**src/rtl/project_pkg.sv**
```systemverilog
// project_pkg: shared LED error-display types and constants.
// Holds led_err_state_t, the error bit index and the PWM slot count.
package project_pkg;
  typedef enum logic [1:0] {
    ERR_IDLE  = 2'd0,
    ERR_ON    = 2'd1,
    ERR_DECAY = 2'd2
  } led_err_state_t;
  localparam int LED_ERR_BIT   = 0;
  localparam int LED_PWM_SLOTS = 16;
endpackage

```
**src/rtl/led_tick_gen.sv**
```systemverilog
// led_tick_gen: divide-by-N counter producing a 1-cycle tick every N enabled cycles.
// Ports: clk, rst_n (async active-low), clr (sync clear to 0), en (count enable), tick (1-cycle pulse).
module led_tick_gen #(
  parameter int N = 2
) (
  input  logic clk,
  input  logic rst_n,
  input  logic clr,
  input  logic en,
  output logic tick
);
  localparam int W = (N > 1) ? $clog2(N) : 1;
  logic [W-1:0] cnt;
  if (N < 1) begin : g_bad_period
    $error("led_tick_gen: period must be at least 1 cycle");
  end
  assign tick = en && (cnt == W'(N - 1));
  always_ff @(posedge clk or negedge rst_n)
    if (!rst_n) cnt <= '0;
    else if (clr || tick) cnt <= '0;
    else if (en) cnt <= cnt + 1'b1;
endmodule

```
**src/rtl/led_output_stage.sv**
```systemverilog
// led_output_stage: registered LED pin driver that stretches error pulses into a timed blink on LED[0].
// Ports: clk, rst_n (async active-low), led_status[15:0] (bit 0 = error flag),
//        err_ack (early clear of a decaying error), led_out[15:0] (registered pins),
//        err_active (error display running).
// Optional: define LED_PWM_DIM_EN to dim bits 15:1 to DIM_DUTY of 16 PWM slots.
module led_output_stage
  import project_pkg::*;
#(
  parameter int CLK_FREQ_HZ = 100_000_000,
  parameter int BLINK_HZ    = 2,
  parameter int ERR_HOLD_MS = 3000,
  parameter int DIM_DUTY    = 4
) (
  input  logic        clk,
  input  logic        rst_n,
  input  logic [15:0] led_status,
  input  logic        err_ack,
  output logic [15:0] led_out,
  output logic        err_active
);
  localparam int MS_DIV    = CLK_FREQ_HZ / 1000;
  localparam int BLINK_DIV = (BLINK_HZ > 0) ? CLK_FREQ_HZ / (2 * BLINK_HZ) : 0;
  localparam int HW        = (ERR_HOLD_MS > 1) ? $clog2(ERR_HOLD_MS) : 1;
  localparam logic [HW-1:0] HOLD_INIT = HW'(ERR_HOLD_MS - 1);
  if (ERR_HOLD_MS < 1) begin : g_bad_hold
    $error("led_output_stage: ERR_HOLD_MS must be at least 1");
  end
  if (DIM_DUTY < 0 || DIM_DUTY > LED_PWM_SLOTS) begin : g_bad_duty
    $error("led_output_stage: DIM_DUTY out of range");
  end
  logic [15:0]    stat_q;
  logic           ack_q;
  logic           err_bit;
  led_err_state_t state, state_nx;
  logic [HW-1:0]  hold_cnt, hold_nx;
  logic           blink_phase, phase_nx;
  logic           err_nx;
  logic           ms_tick, ms_clr;
  logic           blink_tick, blink_clr;
  logic           dim_on;
  assign err_bit = stat_q[LED_ERR_BIT];
  // The ms prescaler restarts on entry to decay so the hold time is exact.
  led_tick_gen #(.N(MS_DIV)) u_ms_tick (
    .clk  (clk),
    .rst_n(rst_n),
    .clr  (ms_clr),
    .en   (1'b1),
    .tick (ms_tick)
  );
  // The blink counter only advances while the display is active and restarts on a fresh error.
  led_tick_gen #(.N(BLINK_DIV)) u_blink_tick (
    .clk  (clk),
    .rst_n(rst_n),
    .clr  (blink_clr),
    .en   (err_active),
    .tick (blink_tick)
  );
  always_comb begin
    state_nx = state;
    hold_nx  = hold_cnt;
    ms_clr   = 1'b0;
    case (state)
      ERR_IDLE:  if (err_bit) state_nx = ERR_ON;
      ERR_ON:    if (!err_bit) begin
                   state_nx = ERR_DECAY;
                   hold_nx  = HOLD_INIT;
                   ms_clr   = 1'b1;
                 end
      ERR_DECAY: if (err_bit) state_nx = ERR_ON;
                 else if (ack_q) state_nx = ERR_IDLE;
                 else if (ms_tick) begin
                   if (hold_cnt == '0) state_nx = ERR_IDLE;
                   else hold_nx = hold_cnt - 1'b1;
                 end
      default:   state_nx = ERR_IDLE;
    endcase
  end
  assign blink_clr = (state == ERR_IDLE) && err_bit;
  assign phase_nx  = blink_clr ? 1'b1 : blink_tick ? ~blink_phase : blink_phase;
  assign err_nx    = (state_nx != ERR_IDLE);
`ifdef LED_PWM_DIM_EN
  localparam int SW = $clog2(LED_PWM_SLOTS);
  logic [SW-1:0] slot;
  always_ff @(posedge clk or negedge rst_n)
    if (!rst_n) slot <= '0;
    else slot <= slot + 1'b1;
  assign dim_on = {1'b0, slot} < (SW + 1)'(DIM_DUTY);
`else
  assign dim_on = 1'b1;
`endif
  always_ff @(posedge clk or negedge rst_n)
    if (!rst_n) begin
      stat_q      <= '0;
      ack_q       <= 1'b0;
      state       <= ERR_IDLE;
      hold_cnt    <= '0;
      blink_phase <= 1'b0;
      err_active  <= 1'b0;
      led_out     <= '0;
    end else begin
      stat_q      <= led_status;
      ack_q       <= err_ack;
      state       <= state_nx;
      hold_cnt    <= hold_nx;
      blink_phase <= phase_nx;
      err_active  <= err_nx;
      led_out     <= {stat_q[15:1] & {15{dim_on}}, err_nx & phase_nx};
    end
endmodule
```
**config.mk**
```make
export PLATFORM = asap7
export DESIGN_NAME = led_output_stage
export DESIGN_NICKNAME = d
export VERILOG_FILES = /design/src/rtl/project_pkg.sv /design/src/rtl/led_tick_gen.sv /design/src/rtl/led_output_stage.sv
export SDC_FILE = /design/constraint.sdc
export NUM_CORES = 1
export LEC_CHECK = 0
export BUFFER_PORTS_ARGS = -buffer_cell BUFx2_ASAP7_75t_R
export CAP_MARGIN = 5
export CORE_MARGIN = 2
export CORE_UTILIZATION = 54
export CORNER = TC
export DETAILED_ROUTE_END_ITERATION = 10
export GPL_TIMING_DRIVEN = 0
export PLACE_DENSITY = 0.9
export SETUP_SLACK_MARGIN = 2.0
export SYNTH_ARGS = -nofsm -noshare
export SYNTH_HDL_FRONTEND = slang
export SYNTH_SLANG_ARGS = --single-unit
```
**constraint.sdc**
```tcl
# times in ps, capacitances in fF
create_clock -name clk -period 381 [get_ports clk]
set_clock_uncertainty 20 [all_clocks]
set_input_delay 57.15 -clock clk [delete_from_list [all_inputs] [get_ports clk]]
set_output_delay 57.15 -clock clk [all_outputs]
set_load 1 [all_outputs]
```
==> results.yml, run 1 <==
floorplan:
  chipHeight_um: 14.3
  row_count: 37
  dieArea_um2: 204
  ios: 36
  coreArea_um2: 102
  initial_core_util: 0.561
  die_w_um: 14.3
cells_and_area:
  multi_input_area_um2: 20.1
  layout.nets: 587
  fill_cells: 402
  seq_area_um2: 34.5
  antennaDiodeCount: 0
  area_growth_syn_to_layout_pct: 30.6
  final_util: 0.733
  drive_above_1_share: 0.330
critical_path:
  cp.arrival_ps: 417
  cp-end-kind: "flip-flop"
  r2r_slack_ps: -0.01
  cp-startpoint: "u_blink_tick.cnt[2]"
  r2r-end: "u_blink_tick.cnt[16]"
  worstSetupPathType: "flip-flop to flip-flop"
  critPathRequiredTime_ps: 417
  reg2reg_from: "u_blink_tick.cnt[2]"
  worst-path-max-fanout: 4
  ff2ff_path_depth: 6
  crit_end: "u_blink_tick.cnt[16]"
  worst_setup_path_start_kind: "flip-flop"
flow_run:
  drv_cap: 0
clock_network:
  cts_resized: 0
  path_clk_slew_ps: 58
  cts_tree: "built"
  root_buffer: "BUFx2"
  cts_sinks: 91
  clockBufferDepth: 2
  numCtsBuffers: 9
  clk_latency_ps: 74
  h-tree-depth: 3
synthesis:
  yosysSeqAreaShare: 0.603
  synth_top_cell_area_share: 0.603
  syn_area_per_cell_um2: 0.163
  synthArstFlopShare: 1.00
  synth_cell_types: 25
  netlist_top_cells_area: "DFFASRHQNx1, AND3x1, NAND2x1"
  synth_top_flop_cell: "DFFASRHQNx1"
  postSynthCellCount: 351
  ys_ff_latch: 91
  synth.most_common_cell: "DFFASRHQNx1"
  synth_warnings: 1
  syn_area_um2: 57.2
  synth_common_cells: "DFFASRHQNx1, INVx1, AND3x1"
  synth_top_area_cell: "DFFASRHQNx1"
drt:
  drtIter0Drc: 60
  wl_m3_um: 688
  m2_length_um: 379
  drc: 0
  viasPerCell: 6.42
  vias: 4156
  drt_first_pass_iters: 4
  ant_nets: 0
  wl_m4_um: 125
  wirelength_mm: 1.24
  drt-wirelength-per-cell_um: 1.92
global_route:
  grt_use_total: 0.0663
  grt_pass1_wl_mm: 1.80
  grt-ovfl-total: 0
  grt_max_degree: 48
  grt_pass1_vias: 3635
worst_hold_path:
  whs_path_depth: 4
  hold_path.class: "primary input to flip-flop"
sta:
  final.setup.worst_slack_ps: -0.0120
  max_slew_margin: 0.345
  min_period_ps: 381
  timing.fmax_mhz: 2620
  hold_violations: 0
  rsz0062_at_grt: "true"
  worst_slew_pin_slew_ps: 210
  slew_violations: 0
  fin_crit_sh: 1.00
  setup_viol: 1
  setup_tns_ps: -0.0120
pwr:
  p_leak_nw: 50.9
  power_density_nw_per_um2: 6580
  peakVddDrop_uv: 3990
place:
  dp.final_hpwl_um: 678
  gp_congestion: 0.542
  io_buffers: 35
outcome:
  status: "complete, but fails checks"
  violations: "negative setup slack"
-- worst max-delay path, cell delays in order (launching register included) --
cell,delay [ps]
DFFASRHQNx1,81
OR5x1,64
OR5x1,50
OR4x1,52
OR3x1,43
XOR2x2,38
AND2x4,18
-- metrics by stage --
step | worst slack, ps | cells | area, um^2 | power [W] | hold WS, ps
5_1_grt | -3.38 | 647 | 74.8 | 0.000507 | 0.145
6_report | -0.0120 | 647 | 74.8 | 0.000492 | 4.26
2_1_floorplan | -4.53 | 441 | 61.2 | 0.000290 | 16.0
3_5_place_dp | -23.7 | 551 | 66.3 | 0.000310 | 26.9
4_1_cts | 2.46 | 628 | 73.2 | 0.000480 | 3.71
3_3_place_gp | -23.4 | 550 | 65.9 | 0.000307 | 26.7
-- cell families (layout without fill, tap and decap cells) --
group / Yosys count / in the layout / share of synthesized area
buffers and inverters: 55 / 187 / 0.0448
AOI/OAI and AO/OA: 33 / 33 / 0.0637
other: 1 / 91 / 0.000764
xor gates and xnor gates: 12 / 12 / 0.0336
DFF: 91 / 91 / 0.603
and+or+nand+nor: 159 / 159 / 0.254
-- timing repair --
item                                    4_1_cts  5_1_grt
pin swaps                                     4        5
hold buffers                                 54        8
hold endpoints to repair                     61        8
setup buffers                                 7       11
endpoints found under the setup margin        3        5
cloned                                        0        0
-- cell type report --
class | instances | area share
Multi-Input combinational cell | 204 | 0.269
Tie cell | 91 | 0.0532
Inverter | 50 | 0.0293
Tap cell | 74 | 0.0289
Timing Repair Buffer | 116 | 0.122
Sequential cell | 91 | 0.461
Clock inverter | 7 | 0.0222
Buffer | 5 | 0.00507
Clock buffer | 9 | 0.00878
-- worst min-delay path by stage --
| stage | to | slack [ps] | startpoint |
|---|---|---|---|
| finish | stat_q[7] | 4 | led_status[7] |
| global placement | led_out[5] | 27 | stat_q[5] |
| detailed placement | led_out[13] | 27 | stat_q[13] |
| CTS | stat_q[3] | 4 | led_status[3] |
| floorplan | ack_q | 16 | rst_n |
| global route | stat_q[7] | 0.1 | led_status[7] |
-- cells in the final DEF (no fill, tap or decap) --
cell type     count
CKINVDCx6p67      1
DFFASRHQNx1      91
INVx1            50
XOR2x2            8
OAI21x1          12
OR3x1            18
BUFx3            20
NOR2x1            9
CKINVDCx8         2
AOI211x1          1
AND4x1            9
AND3x1           39
OR5x1             7
OR4x1            15
BUFx24            1
AND3x2            1
AND5x1            1
INVx8             1
AOI21x1           5
OA22x2            1
AND2x4            1
OA21x2            8
NAND2x1          30
CKINVDCx5p33      1
XNOR2x2           4
AND2x2           18
BUFx2           109
TIEHIx1          91
OR2x2            11
AO21x1            6
INVx5             2
-- state kept, by name, summed over array words and instances (netlist names) --
| signal | cells |
|---|---|
| ack_q | 1 |
| u_ms_tick.cnt | 17 |
| hold_cnt | 12 |
| state | 2 |
| stat_q | 16 |
| u_blink_tick.cnt | 25 |
| led_out | 16 |
| blink_phase | 1 |
| err_active | 1 |
-- routing by layer --
layer  global-route usage  vias to the layer above
M1                      -                     1508
M2                  0.140                     2261
M3                  0.145                      342
M4                 0.0180                       43
M5                 0.0174                        2
M6                      0                        0
M7                      0                        -
-- power breakdown --
| group | total, W | internal [W] | switching (W) |
|---|---|---|---|
| Combinational | 0.0000976 | 0.0000477 | 0.0000498 |
| Sequential | 0.000234 | 0.000220 | 0.0000136 |
| Clock | 0.000160 | 0.0000408 | 0.000120 |
| Total | 0.000492 | 0.000309 | 0.000183 |
No activity file was read; power rests on OpenSTA's default activity.
==> inputs of run 2 (changes only) <==
- PLACE_DENSITY: 0.9 -> 0.89
- SYNTH_HIERARCHICAL: not set -> 1
- SYNTH_MINIMUM_KEEP_SIZE: not set -> 0
==> results.yml, run 2 <==
drt:
  vias: 4390
  wirelength_mm: 1.21
  wl_m4_um: 118
  drtIter0Drc: 126
  drc: 0
  viasPerCell: 6.60
  ant_nets: 0
  m2_length_um: 383
  wl_m3_um: 665
  drt_first_pass_iters: 4
  drt-wirelength-per-cell_um: 1.81
sta:
  min_period_ps: 373
  rsz0062_at_grt: "false"
  setup_viol: 0
  timing.fmax_mhz: 2680
  max_slew_margin: 0.567
  fin_crit_sh: 0.979
  hold_violations: 0
  slew_violations: 0
  final.setup.worst_slack_ps: 7.93
  worst_slew_pin_slew_ps: 139
synthesis:
  synth.most_common_cell: "DFFASRHQNx1"
  syn_area_um2: 62.2
  synth_warnings: 34
  netlist_top_cells_area: "DFFASRHQNx1, OR3x1, OR4x1"
  synth_cell_types: 37
  syn_area_per_cell_um2: 0.162
  synth_top_cell_area_share: 0.555
  synthArstFlopShare: 1.00
  synth_top_flop_cell: "DFFASRHQNx1"
  ys_ff_latch: 91
  postSynthCellCount: 384
  synth_common_cells: "DFFASRHQNx1, INVx1, OR3x1"
  synth_top_area_cell: "DFFASRHQNx1"
  yosysSeqAreaShare: 0.555
place:
  gp_congestion: 0.530
  dp.final_hpwl_um: 792
  pre_cts_ws_ps: -3.71
  placed_cells_incl_taps: 591
  io_buffers: 35
global_route:
  grt_pass1_vias: 4096
  grt-ovfl-total: 0
  grt_use_total: 0.0656
  grt_pass1_wl_mm: 1.88
  grt_max_degree: 50
cells_and_area:
  layout_commonest_cell: "TIEHIx1"
  largest_register_ffs: 25
  reg_top3: "u_blink_tick/cnt: 25 flops, u_ms_tick/cnt: 17 flops"
  layout.cells.non_filler: 665
  top_register: "u_blink_tick/cnt"
  antennaDiodeCount: 0
  drive_above_1_share: 0.337
  layout.nets: 601
  final_cell_mix: "TIEHIx1, DFFASRHQNx1, BUFx2"
  area_growth_syn_to_layout_pct: 26.1
  fill_cells: 469
clock_network:
  clockBufferDepth: 2
  h-tree-depth: 3
  cts_sinks: 91
  cts_tree: "built"
  root_buffer: "BUFx4"
  clk_latency_ps: 67
  path_clk_slew_ps: 29
  numCtsBuffers: 9
critical_path:
  critPathRequiredTime_ps: 411
  worst_setup_path_start_kind: "flip-flop"
  worstSetupPathType: "flip-flop to flip-flop"
  cp.arrival_ps: 403
  worst-path-max-fanout: 10
  cp-end-kind: "flip-flop"
  ff2ff_path_depth: 8
pwr:
  peakVddDrop_uv: 4130
  power_density_nw_per_um2: 6140
  p_leak_nw: 53.2
floorplan:
  coreArea_um2: 112
  chipHeight_um: 14.7
  initial_core_util: 0.555
  dieArea_um2: 217
  die_w_um: 14.7
  ios: 36
  row_count: 39
worst_hold_path:
  hold_path.class: "primary input to flip-flop"
  whs_path_depth: 3
flow_run:
  drv_cap: 0
outcome:
  status: "finished, final reports clean"
## run 2: routing by layer
| metal | GRT usage | part of all wire | up-vias |
|---|---|---|---|
| M1 | - | - | 1615 |
| M6 | 0 | 0 | 0 |
| M5 | 0.0171 | 0.031 | 2 |
| M2 | 0.135 | 0.32 | 2406 |
| M7 | 0 | 0 | - |
| M3 | 0.148 | 0.55 | 327 |
| M4 | 0.0180 | 0.098 | 40 |
## run 2: metrics by stage
step                      utilization  hold WS [ps]  power, W  TNS, ps  instance area, um^2
final                           0.700          3.20  0.000481        0                 78.4
after floorplan                     -          16.0  0.000280        0                 66.3
after global routing            0.700         0.764  0.000496        0                 78.4
after detailed placement        0.639          26.9  0.000299    -7.43                 71.5
after global placement          0.635          26.7  0.000296  -0.0122                 71.1
after CTS                       0.692        0.0143  0.000479        0                 77.5
## run 2: power by group
group / internal, W / leakage (nW) / switching [W]
clock: 0.0000649 / 2.20 / 0.000110
combinational: 0.0000384 / 36.0 / 0.0000392
sequential: 0.000215 / 15.0 / 0.0000140
## run 2: critical path, cell delays in order, from the launching register on
cell and delay [ps]:
DFFASRHQNx1 77, INVx1 20, AND3x1 37, NOR2x1 18
BUFx3 30, OR5x1 57, OR4x1 43, XOR2x2 35
AND2x2 19
## run 2: what timing repair did
item,CTS,global route
setup buffers,5,1
endpoints found under the setup margin,8,5
hold endpoints to repair,59,10
pin swaps,0,0
hold buffers,43,9
resized for setup,0,2
## run 2: cells by family (layout without fill, tap and decap cells)
| group | count (synthesis) | count (layout) | share of synthesized area |
|---|---|---|---|
| and+or+nand+nor | 159 | 159 | 0.250 |
| DFF | 91 | 91 | 0.555 |
| buffers and inverters | 63 | 173 | 0.0530 |
| AOI/OAI and AO/OA | 53 | 53 | 0.101 |
| xor gates and xnor gates | 15 | 15 | 0.0387 |
| other | 3 | 96 | 0.00211 |
## run 2: worst paths after layout
kind	start	end	slack [ps]
min reg2reg	stat_q[14]	led_out[14]	21
max reg2reg	stat_q[0]	u_blink_tick/cnt[22]	8
max	stat_q[0]	u_blink_tick/cnt[22]	8
max in group asynchronous	rst_n	u_ms_tick/cnt[0]	223
min in group asynchronous	rst_n	u_blink_tick/cnt[4]	15
min	led_status[12]	stat_q[12]	3
## run 2: cell type report
cell class              count  area, um^2  area share
inverters                  53        2.32      0.0296
well taps                  78        2.27      0.0290
tie cells                  96        4.20      0.0535
multi-input cells         227        24.4       0.312
clock inverters             6        1.28      0.0164
flip-flops and latches     91        34.5       0.440
repair buffers             94        7.32      0.0933
clock buffers              10        1.12      0.0143
plain buffers              10       0.991      0.0126
==> inputs of run 3 (changes only) <==
- REMOVE_ABC_BUFFERS: not set -> 1
- SETUP_SLACK_MARGIN: 2.0 -> 20.0
==> results.yml, run 3 (synthesized netlist as in run 2, its figures left out) <==
cells_and_area:
  top_register: "u_blink_tick/cnt"
  final_util: 0.704
  largest_register_ffs: 25
  antennaDiodeCount: 0
  layout_commonest_cell: "TIEHIx1"
  final_cell_mix: "TIEHIx1, DFFASRHQNx1, BUFx2"
  drive_above_1_share: 0.354
  reg_top3: "u_blink_tick/cnt: 25 flops, u_ms_tick/cnt: 17 flops"
  layout.nets: 605
  area_growth_syn_to_layout_pct: 26.8
clock_network:
  cts_sinks: 91
  cts_tree: "built"
  root_buffer: "BUFx4"
  numCtsBuffers: 9
  clk_latency_ps: 68
  clockBufferDepth: 2
  path_clk_slew_ps: 32
  h-tree-depth: 3
drt:
  routed.top_layer: "M5"
  drtIter0Drc: 179
  drt-wirelength-per-cell_um: 1.87
  viasPerCell: 6.77
  drt_first_pass_iters: 4
  drc: 0
  wirelength_mm: 1.25
  vias: 4526
  wl_m3_um: 715
  m2_length_um: 391
  wl_m4_um: 109
  ant_nets: 0
sta:
  fin_crit_sh: 0.941
  holdWs_ps: 11.4
  setup_tns_ps: 0
  max_slew_margin: 0.727
  setup_viol: 0
  rsz0062_at_grt: "false"
  hold_violations: 0
  worst_slew_pin_slew_ps: 87.4
  slew_violations: 0
  timing.fmax_mhz: 2790
  min_period_ps: 358
critical_path:
  cp-end-kind: "flip-flop"
  worst-path-max-fanout: 6
  worst_setup_path_start_kind: "flip-flop"
  critPathMaxStageDelay_ps: 70
  cp.arrival_ps: 386
  cp_slowest_cell: "DFFASRHQNx1"
  r2r_slack_ps: 23
  worstSetupPathType: "flip-flop to flip-flop"
  critPathRequiredTime_ps: 409
  cp_cell_sequence: "OR3x1, OR4x1, NOR3x1, AND5x2, AO21x2, BUFx6f, OAI21x1, AOI22x1"
flow_run:
  drv_cap: 0
global_route:
  grt-ovfl-total: 0
  grt_max_degree: 43
  grt_pass1_vias: 4134
  grt_use_total: 0.0697
  grt_pass1_wl_mm: 1.99
pwr:
  peakVddDrop_uv: 3980
  power_frac_comb: 0.163
  switching_share: 0.358
  power_frac_seq: 0.469
  power_density_nw_per_um2: 6180
  p_leak_nw: 54.4
  intPower_w: 0.000312
  power_w: 0.000487
  pwr-share-clk: 0.368
  switching_power_w: 0.000174
outcome:
  status: "finished, final reports clean"
floorplan:
  row_count: 39
  initial_core_util: 0.555
  ios: 36
  coreArea_um2: 112
  dieArea_um2: 217
  chipHeight_um: 14.7
  die_w_um: 14.7
place:
  io_buffers: 35
  gp_congestion: 0.516
  dp.final_hpwl_um: 736
worst_hold_path:
  hold_path.class: "primary input to asynchronous set/reset pin"
[run 3: worst paths after layout]
check	startpoint	end	cells after the start
min in group clk	led_status[13]	stat_q[13]	4
min	rst_n	u_blink_tick/cnt[5]	4
max	u_ms_tick/cnt[3]	hold_cnt[9]	8
max reg2reg	u_ms_tick/cnt[3]	hold_cnt[9]	8
min reg2reg	stat_q[1]	led_out[1]	1
max in group asynchronous	rst_n	u_ms_tick/cnt[13]	5
[run 3: stage by stage]
| step | cell area [um^2] | worst slack (ps) | cells |
|---|---|---|---|
| after floorplan | 65.3 | 7.87 | 467 |
| after global placement | 70.1 | -15.7 | 580 |
| after detailed placement | 70.9 | -18.1 | 582 |
| after CTS | 78.0 | 18.5 | 660 |
| after global routing | 78.8 | 14.3 | 669 |
| final | 78.8 | 22.5 | 669 |
[run 3: routing by layer]
metal  up-vias  global-route usage
M1        1623                   -
M2        2520               0.138
M3         339               0.161
M4          44              0.0185
M5           0              0.0184
M6           0                   0
M7           -                   0
[run 3: layout make-up]
cell class,count,area [um^2]
clock buffers,9,0.919
clock inverters,7,1.14
fillers,492,33.2
inverters,53,2.32
multi-input cells,227,24.7
flip-flops and latches,91,34.5
well taps,78,2.27
tie cells,96,4.20
repair buffers,108,8.81
[run 3: critical path: cells and delay by family, from the launching register on]
family	cells	cell delay [ps]
flops	1	70
buf+inv	1	23
compound gates	3	63
simple gates	4	160
[run 3: power by group through the flow]
stage / clock network [W] / logic (W) / registers, W
after detailed placement: 0 / 0.0000612 / 0.000236
final: 0.000179 / 0.0000793 / 0.000228
after global routing: 0.000188 / 0.0000834 / 0.000229
after CTS: 0.000176 / 0.0000760 / 0.000228
after global placement: 0 / 0.0000574 / 0.000236
after floorplan: 0 / 0.0000433 / 0.000234
[run 3: what timing repair did]
action                                 CTS  global route
hold buffers                            54             0
pin swaps                                2             5
gates resized for setup                  7             3
setup buffers                            8             9
setup endpoints to repair               18            12
endpoints found under the hold margin   32             0
